$ cat src/rtl/hazard_scoreboard_if.sv
// rtl/hazard_scoreboard_if.sv - ID-stage instruction fields and pipeline control bundle for hazard_scoreboard
interface hazard_scoreboard_if #(parameter int REG_AW = 5);
  logic              id_valid;
  logic [REG_AW-1:0] id_rs;
  logic [REG_AW-1:0] id_rt;
  logic              id_use_rs;
  logic              id_use_rt;
  logic              id_we;
  logic [REG_AW-1:0] id_rd;
  logic [1:0]        id_class;
  logic              mem_stall;
  logic              branch_taken;
  logic              pc_write;
  logic              ifid_write;
  logic              ifid_flush;
  logic              idex_bubble;
  logic              stall;

  modport master (
    output id_valid, id_rs, id_rt, id_use_rs, id_use_rt, id_we, id_rd, id_class,
           mem_stall, branch_taken,
    input  pc_write, ifid_write, ifid_flush, idex_bubble, stall
  );

  modport slave (
    input  id_valid, id_rs, id_rt, id_use_rs, id_use_rt, id_we, id_rd, id_class,
           mem_stall, branch_taken,
    output pc_write, ifid_write, ifid_flush, idex_bubble, stall
  );
endinterface

$ cat src/rtl/hazard_scoreboard.sv
// rtl/hazard_scoreboard.sv - per-register countdown hazard scoreboard for the 5-stage pipeline
// Optional HAZARD_PERF_EN adds saturating stall/flush event counters.
module hazard_scoreboard #(
  parameter int REG_AW   = 5,
  parameter int LOAD_LAT = 1,
  parameter int MUL_LAT  = 3,
  parameter int CNT_W    = 2
) (
  input  logic                 clk,
  input  logic                 rst,
  hazard_scoreboard_if.slave   bus
`ifdef HAZARD_PERF_EN
  ,
  output logic [31:0]          perf_stall_cnt,
  output logic [31:0]          perf_flush_cnt
`endif
);

  localparam int NREG = 1 << REG_AW;

  logic [CNT_W-1:0] cnt     [NREG];
  logic [CNT_W-1:0] cnt_nxt [NREG];
  logic             rs_pend;
  logic             rt_pend;
  logic             haz;
  logic             issue;
  logic [CNT_W-1:0] lat;

  // Register 0 is hard-wired zero, so it never reports a pending write.
  assign rs_pend = (bus.id_rs != '0) && (cnt[bus.id_rs] != '0);
  assign rt_pend = (bus.id_rt != '0) && (cnt[bus.id_rt] != '0);
  assign haz     = bus.id_valid && ((bus.id_use_rs && rs_pend) || (bus.id_use_rt && rt_pend));

  always_comb begin
    lat = '0;
    case (bus.id_class)
      2'b01:   lat = CNT_W'(LOAD_LAT);
      2'b10:   lat = CNT_W'(MUL_LAT);
      default: lat = '0;
    endcase
  end

  always_comb begin
    bus.pc_write    = 1'b1;
    bus.ifid_write  = 1'b1;
    bus.ifid_flush  = 1'b0;
    bus.idex_bubble = 1'b0;
    bus.stall       = 1'b0;
    issue           = 1'b0;
    if (bus.mem_stall) begin
      bus.pc_write   = 1'b0;
      bus.ifid_write = 1'b0;
    end else if (bus.branch_taken) begin
      bus.ifid_flush  = 1'b1;
      bus.idex_bubble = 1'b1;
    end else if (haz) begin
      bus.pc_write    = 1'b0;
      bus.ifid_write  = 1'b0;
      bus.idex_bubble = 1'b1;
      bus.stall       = 1'b1;
    end else begin
      issue = bus.id_valid && bus.id_we && (bus.id_rd != '0);
    end
  end

  // A new write never shortens an older, longer wait on the same register.
  always_comb begin
    for (int r = 0; r < NREG; r++) begin
      cnt_nxt[r] = (cnt[r] != '0) ? cnt[r] - 1'b1 : '0;
      if (issue && (bus.id_rd == REG_AW'(r)) && (lat > cnt_nxt[r]))
        cnt_nxt[r] = lat;
    end
    cnt_nxt[0] = '0;
  end

  always_ff @(posedge clk or posedge rst) begin
    if (rst) begin
      for (int r = 0; r < NREG; r++)
        cnt[r] <= '0;
    end else if (!bus.mem_stall) begin
      for (int r = 0; r < NREG; r++)
        cnt[r] <= cnt_nxt[r];
    end
  end

`ifdef HAZARD_PERF_EN
  always_ff @(posedge clk or posedge rst) begin
    if (rst) begin
      perf_stall_cnt <= '0;
      perf_flush_cnt <= '0;
    end else begin
      if (bus.stall && (perf_stall_cnt != 32'hFFFF_FFFF))
        perf_stall_cnt <= perf_stall_cnt + 32'd1;
      if (bus.ifid_flush && (perf_flush_cnt != 32'hFFFF_FFFF))
        perf_flush_cnt <= perf_flush_cnt + 32'd1;
    end
  end
`endif

endmodule

$ cat src/flat_wrapper.sv
// flat-port wrapper written by rule: the top's interface ports become plain ports
module hazard_scoreboard_flat 
#(
  parameter int REG_AW   = 5,
  parameter int LOAD_LAT = 1,
  parameter int MUL_LAT  = 3,
  parameter int CNT_W    = 2
)
  (clk, rst, bus_id_valid, bus_id_rs, bus_id_rt, bus_id_use_rs, bus_id_use_rt, bus_id_we, bus_id_rd, bus_id_class, bus_mem_stall, bus_branch_taken, bus_pc_write, bus_ifid_write, bus_ifid_flush, bus_idex_bubble, bus_stall);
  hazard_scoreboard_if #(.REG_AW(REG_AW)) bus_i ();
  input  logic clk;
  input  logic rst;
  input wire logic [$bits(bus_i.id_valid)-1:0] bus_id_valid;
  input wire logic [$bits(bus_i.id_rs)-1:0] bus_id_rs;
  input wire logic [$bits(bus_i.id_rt)-1:0] bus_id_rt;
  input wire logic [$bits(bus_i.id_use_rs)-1:0] bus_id_use_rs;
  input wire logic [$bits(bus_i.id_use_rt)-1:0] bus_id_use_rt;
  input wire logic [$bits(bus_i.id_we)-1:0] bus_id_we;
  input wire logic [$bits(bus_i.id_rd)-1:0] bus_id_rd;
  input wire logic [$bits(bus_i.id_class)-1:0] bus_id_class;
  input wire logic [$bits(bus_i.mem_stall)-1:0] bus_mem_stall;
  input wire logic [$bits(bus_i.branch_taken)-1:0] bus_branch_taken;
  output wire logic [$bits(bus_i.pc_write)-1:0] bus_pc_write;
  output wire logic [$bits(bus_i.ifid_write)-1:0] bus_ifid_write;
  output wire logic [$bits(bus_i.ifid_flush)-1:0] bus_ifid_flush;
  output wire logic [$bits(bus_i.idex_bubble)-1:0] bus_idex_bubble;
  output wire logic [$bits(bus_i.stall)-1:0] bus_stall;
  assign bus_i.id_valid = bus_id_valid;
  assign bus_i.id_rs = bus_id_rs;
  assign bus_i.id_rt = bus_id_rt;
  assign bus_i.id_use_rs = bus_id_use_rs;
  assign bus_i.id_use_rt = bus_id_use_rt;
  assign bus_i.id_we = bus_id_we;
  assign bus_i.id_rd = bus_id_rd;
  assign bus_i.id_class = bus_id_class;
  assign bus_i.mem_stall = bus_mem_stall;
  assign bus_i.branch_taken = bus_branch_taken;
  assign bus_pc_write = bus_i.pc_write;
  assign bus_ifid_write = bus_i.ifid_write;
  assign bus_ifid_flush = bus_i.ifid_flush;
  assign bus_idex_bubble = bus_i.idex_bubble;
  assign bus_stall = bus_i.stall;
  hazard_scoreboard #(.REG_AW(REG_AW), .LOAD_LAT(LOAD_LAT), .MUL_LAT(MUL_LAT), .CNT_W(CNT_W)) u_core (.clk(clk), .rst(rst), .bus(bus_i));
endmodule
$ cat config.mk
export PLATFORM = asap7
export DESIGN_NAME = hazard_scoreboard_flat
export DESIGN_NICKNAME = d
export VERILOG_FILES = /design/src/rtl/hazard_scoreboard_if.sv /design/src/rtl/hazard_scoreboard.sv /design/src/flat_wrapper.sv
export SDC_FILE = /design/constraint.sdc
export NUM_CORES = 1
export LEC_CHECK = 0
export BUFFER_PORTS_ARGS = -buffer_cell BUFx4_ASAP7_75t_R
export CAP_MARGIN = 10
export CORE_MARGIN = 1.5
export CORE_UTILIZATION = 55
export CORNER = WC
export DETAILED_ROUTE_END_ITERATION = 8
export PLACE_DENSITY = 0.75
export SLEW_MARGIN = 20
export SYNTH_ARGS = -nofsm -noshare
export SYNTH_HDL_FRONTEND = slang
export SYNTH_SLANG_ARGS = --single-unit
$ cat constraint.sdc
# times in ps, capacitances in fF
create_clock -name clk -period 1150 [get_ports clk]
set_input_delay 345 -clock clk [delete_from_list [all_inputs] [get_ports clk]]
set_output_delay 345 -clock clk [all_outputs]
set_load 0.5 [all_outputs]
==> run summary, run 1 <==
### Status
* status: finished clean

### Placed design
* Placed Instance Area: 73.5 sq um
* count of buffers inserted at the top-level ports: 29
* estimated wirelength of the detail-placed design: 1.23 mm
* dpl ws: 26.6 ps
* last weighted congestion value of the routability-driven placer: 0.594

### STA
* maximum achievable frequency: 884 MHz
* Setup Skew: 6.29 ps
* unrepaired setup endpoints after global routing: false
* Slew Limit Headroom: 0.297
* least setup slack across all paths after layout: 18.9 ps
* worst hold slack: 103 ps
* setup-violating endpoint count in the final report: 0
* final critical-path required period: 1131 ps
* aggregate negative setup slack: 0 ps
* endpoints failing hold: 0
* count of pins over their slew limit: 0
* slew at the pin with the worst max-slew slack: 225 ps
* fin crit share: 0.984

### Yosys
* portion of the post-synthesis area used by sequential elements: 0.348
* Top FF cell, synth: DFFASRHQNx1
* Syn Area/Cell: 0.128 sq um
* Synth Register Bits: 62
* YS warnings: 1
* count of distinct cell types in the synthesized netlist: 36
* Mapped Cells: 527
* total standard cell area after synthesis: 67.6 sq um
* share of async-settable or async-resettable flops after synthesis: 1.00

### Clocking
* Clock H-tree levels: 3
* number of buffers added for setup after CTS: 0
* Clock Tree Buf Depth: 2
* clock tree from TritonCTS: done
* CTS root buffer: BUFx4
* total of hold buffers inserted after clock tree synthesis: 0
* clock transition at the registers of the reported paths: 30 ps
* count of instances resized after the clock tree is built: 0
* sinks on the clock net: 62
* insertion delay to the later sink of the worst-skew pair: 91 ps
* CTS buffer count: 9

### Route
* count of routing violations after the opening detailed-route iteration: 193
* vias per cell: 8.17
* Detailed Route WL: 1.67 mm
* number of vias in the routed layout: 5619
* routed wl M4: 217 um
* number of search-and-repair iterations in the first detailed-routing pass: 4
* WL M3: 844 um
* post-route ant nets: 0
* average wire per cell in the routed design: 2.43 um
* M2 WL: 568 um
* final routed DRC violation total: 0

### Worst setup path
* kind of critical path: in2out
* startpoint type of the worst setup path: primary input
* Data required, critical path: 805 ps
* arrival time reported for the critical path endpoint: 786 ps
* cell count of the worst reg-to-reg path: 10
* worst reg2reg startpoint: u_core.cnt[12]
* crit-path max FO: 15
* first element of the critical path: bus_id_rs[1]
* type of element capturing the critical path: output pin
* R2R setup slack: 451 ps
* capture instance of the worst register-to-register path: u_core.cnt[39]
* Critical path destination: bus_stall

### Global route
* gr ovfl total: 0
* Overall Global Routing Usage: 0.104
* via count of the first global-routing pass: 5015
* wire length of the first global-routing pass: 2.63 mm
* pin count of the biggest net entering global routing: 40

### Floorplan
* number of top-level pins: 30
* Cell Rows: 40
* die area: 198 sq um
* effective utilization at floorplan: 0.565
* width of the die: 14.1 um
* core area: 120 sq um
* DIE HEIGHT: 14.1 um

### Pwr
* static leakage power: 684 nW
* PnR Total Power: 101 uW
* power per cell area: 1350 nW/um^2
* Peak VDD IR: 725 uV

### Finish
* Largest Register: u_core.cnt
* flip-flop count of the largest register after layout: 62
* layout cell share with drive strength beyond 1: 0.240
* cell area after layout: 75.1 sq um
* Syn-to-layout area delta: 11.1%
* number of antenna repair diodes: 0
* largest registers in the final layout: u_core.cnt x62
* number of nets in the finished design: 629

### Job
* maxcap violations: 0

### Min path
* worst min-delay path class: reg2reg

[how the worst min path moves through the flow]
stage                   startpoint        endpoint  slack (ps)  cells past startpoint
floorplan           u_core.cnt[18]  u_core.cnt[18]          93                      1
global route        u_core.cnt[18]  u_core.cnt[18]         108                      1
CTS                 u_core.cnt[22]  u_core.cnt[22]         104                      1
detailed placement  u_core.cnt[18]  u_core.cnt[18]         103                      1
finish              u_core.cnt[22]  u_core.cnt[22]         103                      1
global placement    u_core.cnt[22]  u_core.cnt[22]         101                      1
[per-stage QoR]
stage | util | instances
floorplan | - | 588
global placement | 0.615 | 673
detailed placement | 0.615 | 673
CTS | 0.628 | 688
global route | 0.628 | 688
finish | 0.628 | 688
[critical path, stage by stage]
cell     delay [ps]
BUFx4            46
INVx1            54
OA211x2          77
OR4x1            59
AO21x1           33
AND4x1           31
AOI22x1          47
OR3x1            40
INVx1            11
BUFx4            37
[cells in the final DEF (no fill, tap or decap), types with 2 or more instances in the layout]
cell type / netlist / routed
AOI21x1: 14 / 14
AO21x2: 3 / 3
NOR3x1: 2 / 2
AND3x1: 31 / 31
AOI211x1: 6 / 6
BUFx4: 0 / 38
OA211x2: 15 / 15
AO22x1: 11 / 11
BUFx2: 24 / 12
AOI22x1: 6 / 6
BUFx3: 6 / 2
OR4x1: 9 / 9
OAI21x1: 20 / 20
NOR2x1: 13 / 13
TIEHIx1: 1 / 62
NAND3x1: 2 / 2
AO22x2: 6 / 6
AO33x2: 2 / 2
INVx1: 63 / 61
OR3x1: 8 / 8
DFFASRHQNx1: 62 / 62
OA21x2: 28 / 28
OA22x2: 6 / 6
OA31x2: 2 / 2
AND4x1: 32 / 32
BUFx10: 0 / 2
OR2x2: 2 / 2
OR5x1: 4 / 4
AO32x1: 10 / 10
NAND2x1: 38 / 38
AND2x2: 24 / 24
AO221x1: 6 / 6
AO21x1: 63 / 63
[routing by layer]
layer / share of wire / global-route usage
M6: 0 / 0
M2: 0.34 / 0.244
M3: 0.51 / 0.212
M7: 0 / 0
M4: 0.13 / 0.0265
M5: 0.023 / 0.0243
[power by group]
part           leakage (nW)  internal (mW)  switching [mW]
sequential              126         0.0339         0.00294
clock                  27.1         0.0193          0.0175
combinational           531         0.0121          0.0147
[layout make-up]
cell class | instances | area [sq um]
clock buffer | 15 | 1.62
fill | 674 | 44.4
inverter | 63 | 2.80
multi-input combinational | 367 | 38.4
sequential | 62 | 23.5
tap | 80 | 2.33
tie | 62 | 2.71
timing repair buffer | 39 | 3.72
[kinds of logic after synthesis]
kind of cell,after synthesis,share of synthesized area
and+or+nand+nor,166,0.230
DFF,62,0.348
buffers and inverters,97,0.0830
other,1,0.000647
AOI/OAI and AO/OA,201,0.339
[synthesized netlist by cell type (6+ instances only)]
library cell | n | area [sq um]
OR3x1 | 8 | 0.700
AND2x2 | 24 | 2.10
AOI22x1 | 6 | 0.875
AND3x1 | 31 | 2.71
AO32x1 | 10 | 1.17
AO22x1 | 11 | 1.44
NOR2x1 | 13 | 1.14
BUFx2 | 24 | 1.75
OA21x2 | 28 | 2.86
BUFx3 | 6 | 0.525
AOI21x1 | 14 | 1.63
INVx1 | 63 | 2.76
AND4x1 | 32 | 3.27
OAI21x1 | 20 | 2.33
OA211x2 | 15 | 1.75
AO221x1 | 6 | 0.875
OA22x2 | 6 | 0.875
OR4x1 | 9 | 0.919
AO22x2 | 6 | 0.875
AOI211x1 | 6 | 1.05
DFFASRHQNx1 | 62 | 23.5
NAND2x1 | 38 | 3.32
AO21x1 | 63 | 5.51
Power figures use the tool's default switching activity.
==> inputs of run 2 (changes only) <==
==> constraint.sdc (replaced) <==
# times in ps, capacitances in fF
create_clock -name clk -period 1150 [get_ports clk]
set_input_delay 57.5 -clock clk [delete_from_list [all_inputs] [get_ports clk]]
set_output_delay 57.5 -clock clk [all_outputs]
set_load 0.5 [all_outputs]
==> run 2 against run 1 <==
Compared with the run above:
- non-clock buffer count fell by 4
- utilization fell by 0.21 points
- critical path type is now reg2out
- combinational power barely moved
- largest cell class unchanged
- highest routed layer unchanged
==> run summary, run 2 (same netlist as run 1, synthesis figures left out) <==
### Worst setup path
* CP Cell Sequence: INVx1 > OA211x2 > OR4x1 > OA211x2 > OA31x2 > AOI22x1 > BUFx2 > OR3x1 > INVx1 > BUFx4
* cell count of the worst reg-to-reg path: 10
* crit-path max FO: 20
* delay of the slowest cell on the worst path: 111 ps
* type of element capturing the critical path: output pin
* CP max-delay cell: DFFASRHQNx1
* kind of critical path: reg2out
* Data required, critical path: 1093 ps
* CP delay by family, top: compound AO/OA/AOI/OAI gates
* arrival time reported for the critical path endpoint: 691 ps
* R2R setup slack: 476 ps
* Critical Path Stages: 10
* startpoint type of the worst setup path: register
* total buffers and inverters traversed by the critical path: 4

### Clocking
* CTS root buffer: BUFx4
* sinks on the clock net: 62
* total of hold buffers inserted after clock tree synthesis: 0
* insertion delay to the later sink of the worst-skew pair: 93 ps
* Clock H-tree levels: 3
* CTS buffer count: 9
* clock tree from TritonCTS: done
* clock transition at the registers of the reported paths: 30 ps
* Clock Tree Buf Depth: 2
* number of buffers added for setup after CTS: 0
* count of instances resized after the clock tree is built: 0

### Route
* vias per cell: 8.19
* average wire per cell in the routed design: 2.41 um
* Detailed Route WL: 1.65 mm
* post-route ant nets: 0
* final routed DRC violation total: 0
* number of search-and-repair iterations in the first detailed-routing pass: 4
* number of vias in the routed layout: 5599
* count of routing violations after the opening detailed-route iteration: 184

### Finish
* layout cell share with drive strength beyond 1: 0.235
* commonest cells after routing, fill and taps aside: AO21x1 (63), DFFASRHQNx1 (62), TIEHIx1 (62)
* Finished Layout Cells: 684
* number of nets in the finished design: 625
* Syn-to-layout area delta: 10.8%
* most common cell after layout, fill and taps aside: AO21x1
* utilization after layout: 0.626
* flip-flop count of the largest register after layout: 62
* number of antenna repair diodes: 0
* largest registers in the final layout: u_core.cnt x62
* cell area after layout: 74.9 sq um
* Largest Register: u_core.cnt

### Placed design
* last weighted congestion value of the routability-driven placer: 0.641
* count of buffers inserted at the top-level ports: 29
* Placed Instance Area: 73.2 sq um
* cell total after placement: 669
* estimated wirelength of the detail-placed design: 1.18 mm

### Global route
* via count of the first global-routing pass: 5059
* M4 Use GR: 0.0224
* Overall Global Routing Usage: 0.103
* wire length of the first global-routing pass: 2.59 mm
* M2 routing resource usage after global routing: 0.242
* pin count of the biggest net entering global routing: 48
* most used routing layer in global routing: M2
* gr ovfl total: 0
* routing usage on M3: 0.206

### Floorplan
* width of the die: 14.1 um
* die area: 198 sq um
* number of top-level pins: 30
* core area: 120 sq um
* effective utilization at floorplan: 0.565
* Cell Rows: 40
* DIE HEIGHT: 14.1 um

### Pwr
* static leakage power: 680 nW
* PnR Total Power: 102 uW
* power per cell area: 1360 nW/um^2
* Peak VDD IR: 1030 uV

### STA
* slew at the pin with the worst max-slew slack: 214 ps
* count of pins over their slew limit: 0
* unrepaired setup endpoints after global routing: false
* maximum achievable frequency: 1340 MHz
* endpoints failing hold: 0
* Setup Skew: 7.05 ps
* final critical-path required period: 748 ps
* aggregate negative setup slack: 0 ps
* Slew Limit Headroom: 0.330
* fin crit share: 0.651
* setup-violating endpoint count in the final report: 0

### Status
* status: finished clean

### Job
* maxcap violations: 0

### Min path
* worst min-delay path class: in2async

run 2: cell types whose count changed in the layout (fill, tap and decap cells not counted):
cell	before	now
BUFx2	12	9
BUFx3	2	0
BUFx8	0	2
BUFx10	2	1
run 2: layer usage:
layer  vias to the layer above  wire length [um]
M1                        2003                 -
M4                          38               222
M3                         507               816
M5                           0                45
M7                           -                 0
M2                        3051               563
M6                           0                 0
run 2: per-stage QoR:
stage / worst slack (ps) / hold slack, ps
finish: 402 / 9.84
global route: 377 / 10.5
CTS: 405 / 14.5
detailed placement: 449 / 99.3
global placement: 464 / 98.9
floorplan: 569 / 93.0
run 2: cell type report:
type                       instances  area, sq um
fill                             617         44.7
multi-input combinational        367         38.4
sequential                        62         23.5
timing repair buffer              35         3.40
inverter                          63         2.80
tie                               62         2.71
tap                               80         2.33
clock buffer                      15         1.69
run 2: final timing paths:
kind	start	end
max in group asynchronous	rst	u_core.cnt[34]
hold reg to reg	u_core.cnt[18]	u_core.cnt[18]
setup reg to reg	u_core.cnt[12]	u_core.cnt[2]
hold / removal	rst	u_core.cnt[36]
setup / recovery	u_core.cnt[12]	bus_stall
min in group clk	bus_id_rd[0]	u_core.cnt[18]
run 2: where the power goes:
group          total (mW)  switching (mW)  internal [mW]
logic              0.0272          0.0148         0.0119
registers          0.0369         0.00287         0.0339
clock network      0.0377          0.0174         0.0203
total               0.102          0.0350         0.0662
==> inputs of run 3 (changes only) <==
--- a/config.mk
+++ b/config.mk
@@ -11,7 +11,7 @@
 export CORE_UTILIZATION = 55
 export CORNER = WC
 export DETAILED_ROUTE_END_ITERATION = 8
-export PLACE_DENSITY = 0.75
+export PLACE_DENSITY = 0.78
 export SLEW_MARGIN = 20
 export SYNTH_ARGS = -nofsm -noshare
 export SYNTH_HDL_FRONTEND = slang
==> constraint.sdc (replaced) <==
# times in ps, capacitances in fF
create_clock -name clk -period 620 [get_ports clk]
set_input_delay 31 -clock clk [delete_from_list [all_inputs] [get_ports clk]]
set_output_delay 31 -clock clk [all_outputs]
set_load 0.5 [all_outputs]
==> run 3 against run 2 <==
Compared with the run above:
- register-to-register slack got worse by 460 ps
- hold slack got worse by 5.3 ps
- die area did not move
- worst setup slack got worse by 390 ps
- non-clock buffer count rose by 52
- largest cell class unchanged
- combinational power rose by 110%
- final cell count rose by 7.6%
- power rose by 96%
- sequential power rose by 79%
- sequential cell count did not move
- global-route usage rose by 0.60 points
==> run summary, run 3 (same netlist as run 1, synthesis figures left out) <==
### Status
* status: finished clean

### Worst setup path
* startpoint type of the worst setup path: register
* delay of the slowest cell on the worst path: 99 ps
* type of element capturing the critical path: output pin
* arrival time reported for the critical path endpoint: 575 ps
* kind of critical path: reg2out
* Data required, critical path: 589 ps
* total buffers and inverters traversed by the critical path: 4
* CP delay by family, top: simple AND/OR/NAND/NOR gates
* CP max-delay cell: DFFASRHQNx1
* crit-path max FO: 6
* CP Cell Sequence: BUFx3 > AO33x2 > OR4x1 > AND4x1 > AOI211x1 > AOI22x1 > BUFx6f > OR3x1 > INVx1 > BUFx4f

### Route
* M2 WL: 563 um
* final routed DRC violation total: 0
* WL M3: 871 um
* vias per cell: 8.06
* number of vias in the routed layout: 5930
* routed wl M4: 289 um
* post-route ant nets: 0
* average wire per cell in the routed design: 2.38 um
* Detailed Route WL: 1.75 mm
* number of search-and-repair iterations in the first detailed-routing pass: 4
* count of routing violations after the opening detailed-route iteration: 169

### Placed design
* estimated wirelength of the detail-placed design: 1.28 mm
* count of buffers inserted at the top-level ports: 29
* last weighted congestion value of the routability-driven placer: 0.673
* Placed Instance Area: 75.8 sq um

### Finish
* flip-flop count of the largest register after layout: 62
* cell area after layout: 79.2 sq um
* Syn-to-layout area delta: 17.2%
* most common cell after layout, fill and taps aside: AO21x1
* Largest Register: u_core.cnt
* number of nets in the finished design: 677
* number of antenna repair diodes: 0
* commonest cells after routing, fill and taps aside: AO21x1 (63), DFFASRHQNx1 (62), TIEHIx1 (62)
* layout cell share with drive strength beyond 1: 0.297
* utilization after layout: 0.663
* largest registers in the final layout: u_core.cnt x62

### Pwr
* power per cell area: 2520 nW/um^2
* static leakage power: 751 nW
* Peak VDD IR: 1710 uV

### Min path
* worst min-delay path class: in2reg

### Floorplan
* DIE HEIGHT: 14.1 um
* effective utilization at floorplan: 0.565
* die area: 198 sq um
* width of the die: 14.1 um
* number of top-level pins: 30
* Cell Rows: 40
* core area: 120 sq um

### Clocking
* Clock Tree Buf Depth: 2
* Clock H-tree levels: 3
* clock tree from TritonCTS: done
* insertion delay to the later sink of the worst-skew pair: 94 ps
* sinks on the clock net: 62
* CTS root buffer: BUFx4
* clock transition at the registers of the reported paths: 32 ps
* CTS buffer count: 9

### STA
* slew at the pin with the worst max-slew slack: 232 ps
* count of pins over their slew limit: 0
* Slew Limit Headroom: 0.276
* aggregate negative setup slack: 0 ps
* endpoints failing hold: 0
* maximum achievable frequency: 1650 MHz
* final critical-path required period: 606 ps
* setup-violating endpoint count in the final report: 0
* fin crit share: 0.978
* unrepaired setup endpoints after global routing: true
* Setup Skew: 6.91 ps

### Global route
* via count of the first global-routing pass: 5243
* wire length of the first global-routing pass: 2.73 mm
* gr ovfl total: 0
* Overall Global Routing Usage: 0.109
* pin count of the biggest net entering global routing: 45

### Job
* maxcap violations: 0

## run 3: cell types whose count changed in the layout (fill, tap and decap cells not counted), sizes merged
cell,delta
BUF,+50
INV,+2
## run 3: worst paths after layout
kind                                     start             end  slack (ps)  depth (start not counted)
worst max-delay path            u_core.cnt[32]       bus_stall          14                         10
worst min-delay path             bus_mem_stall  u_core.cnt[14]           4                          2
worst max register to register  u_core.cnt[13]  u_core.cnt[61]          15                         11
worst min register to register  u_core.cnt[12]  u_core.cnt[12]         114                          2
max in group asynchronous                  rst   u_core.cnt[3]         434                          4
min in group asynchronous                  rst  u_core.cnt[32]          20                          3
## run 3: layout make-up
type	count	area, sq um
multi-input combinational	367	38.7
timing repair buffer	87	7.39
inverter	63	2.80
sequential	62	23.5
clock buffer	13	1.68
tie	62	2.71
fill	666	40.3
tap	80	2.33
clock inverter	2	0.146
## run 3: metrics by stage
step                      std cells  power [mW]  setup slack, ps  hold WS (ps)
after global placement          705       0.122             27.9           102
after global routing            736       0.205            -4.06         0.380
after floorplan                 588       0.110             38.5          72.0
after CTS                       724       0.197            0.165          1.54
final                           736       0.199             13.6          4.50
after detailed placement        705       0.122             19.2           102
## run 3: routing by layer
metal / vias up / GRT usage / part of all wire
M6: 0 / 0 / 0
M1: 2107 / - / -
M3: 553 / 0.220 / 0.50
M5: 0 / 0.0218 / 0.017
M2: 3229 / 0.243 / 0.32
M4: 41 / 0.0461 / 0.16
M7: - / 0 / 0
## run 3: repair_timing
item / in CTS / in global routing
hold endpoints to repair: 15 / 0
hold buffers: 2 / 0
pin swaps: 4 / 7
gates resized for setup: 7 / 3
setup buffers: 2 / 12
endpoints found under the setup margin: 4 / 4
## run 3: where the power goes
group | leakage, nW | internal [mW] | switching (mW)
clock | 32.1 | 0.0403 | 0.0348
sequential | 126 | 0.0628 | 0.00311
combinational | 593 | 0.0260 | 0.0315
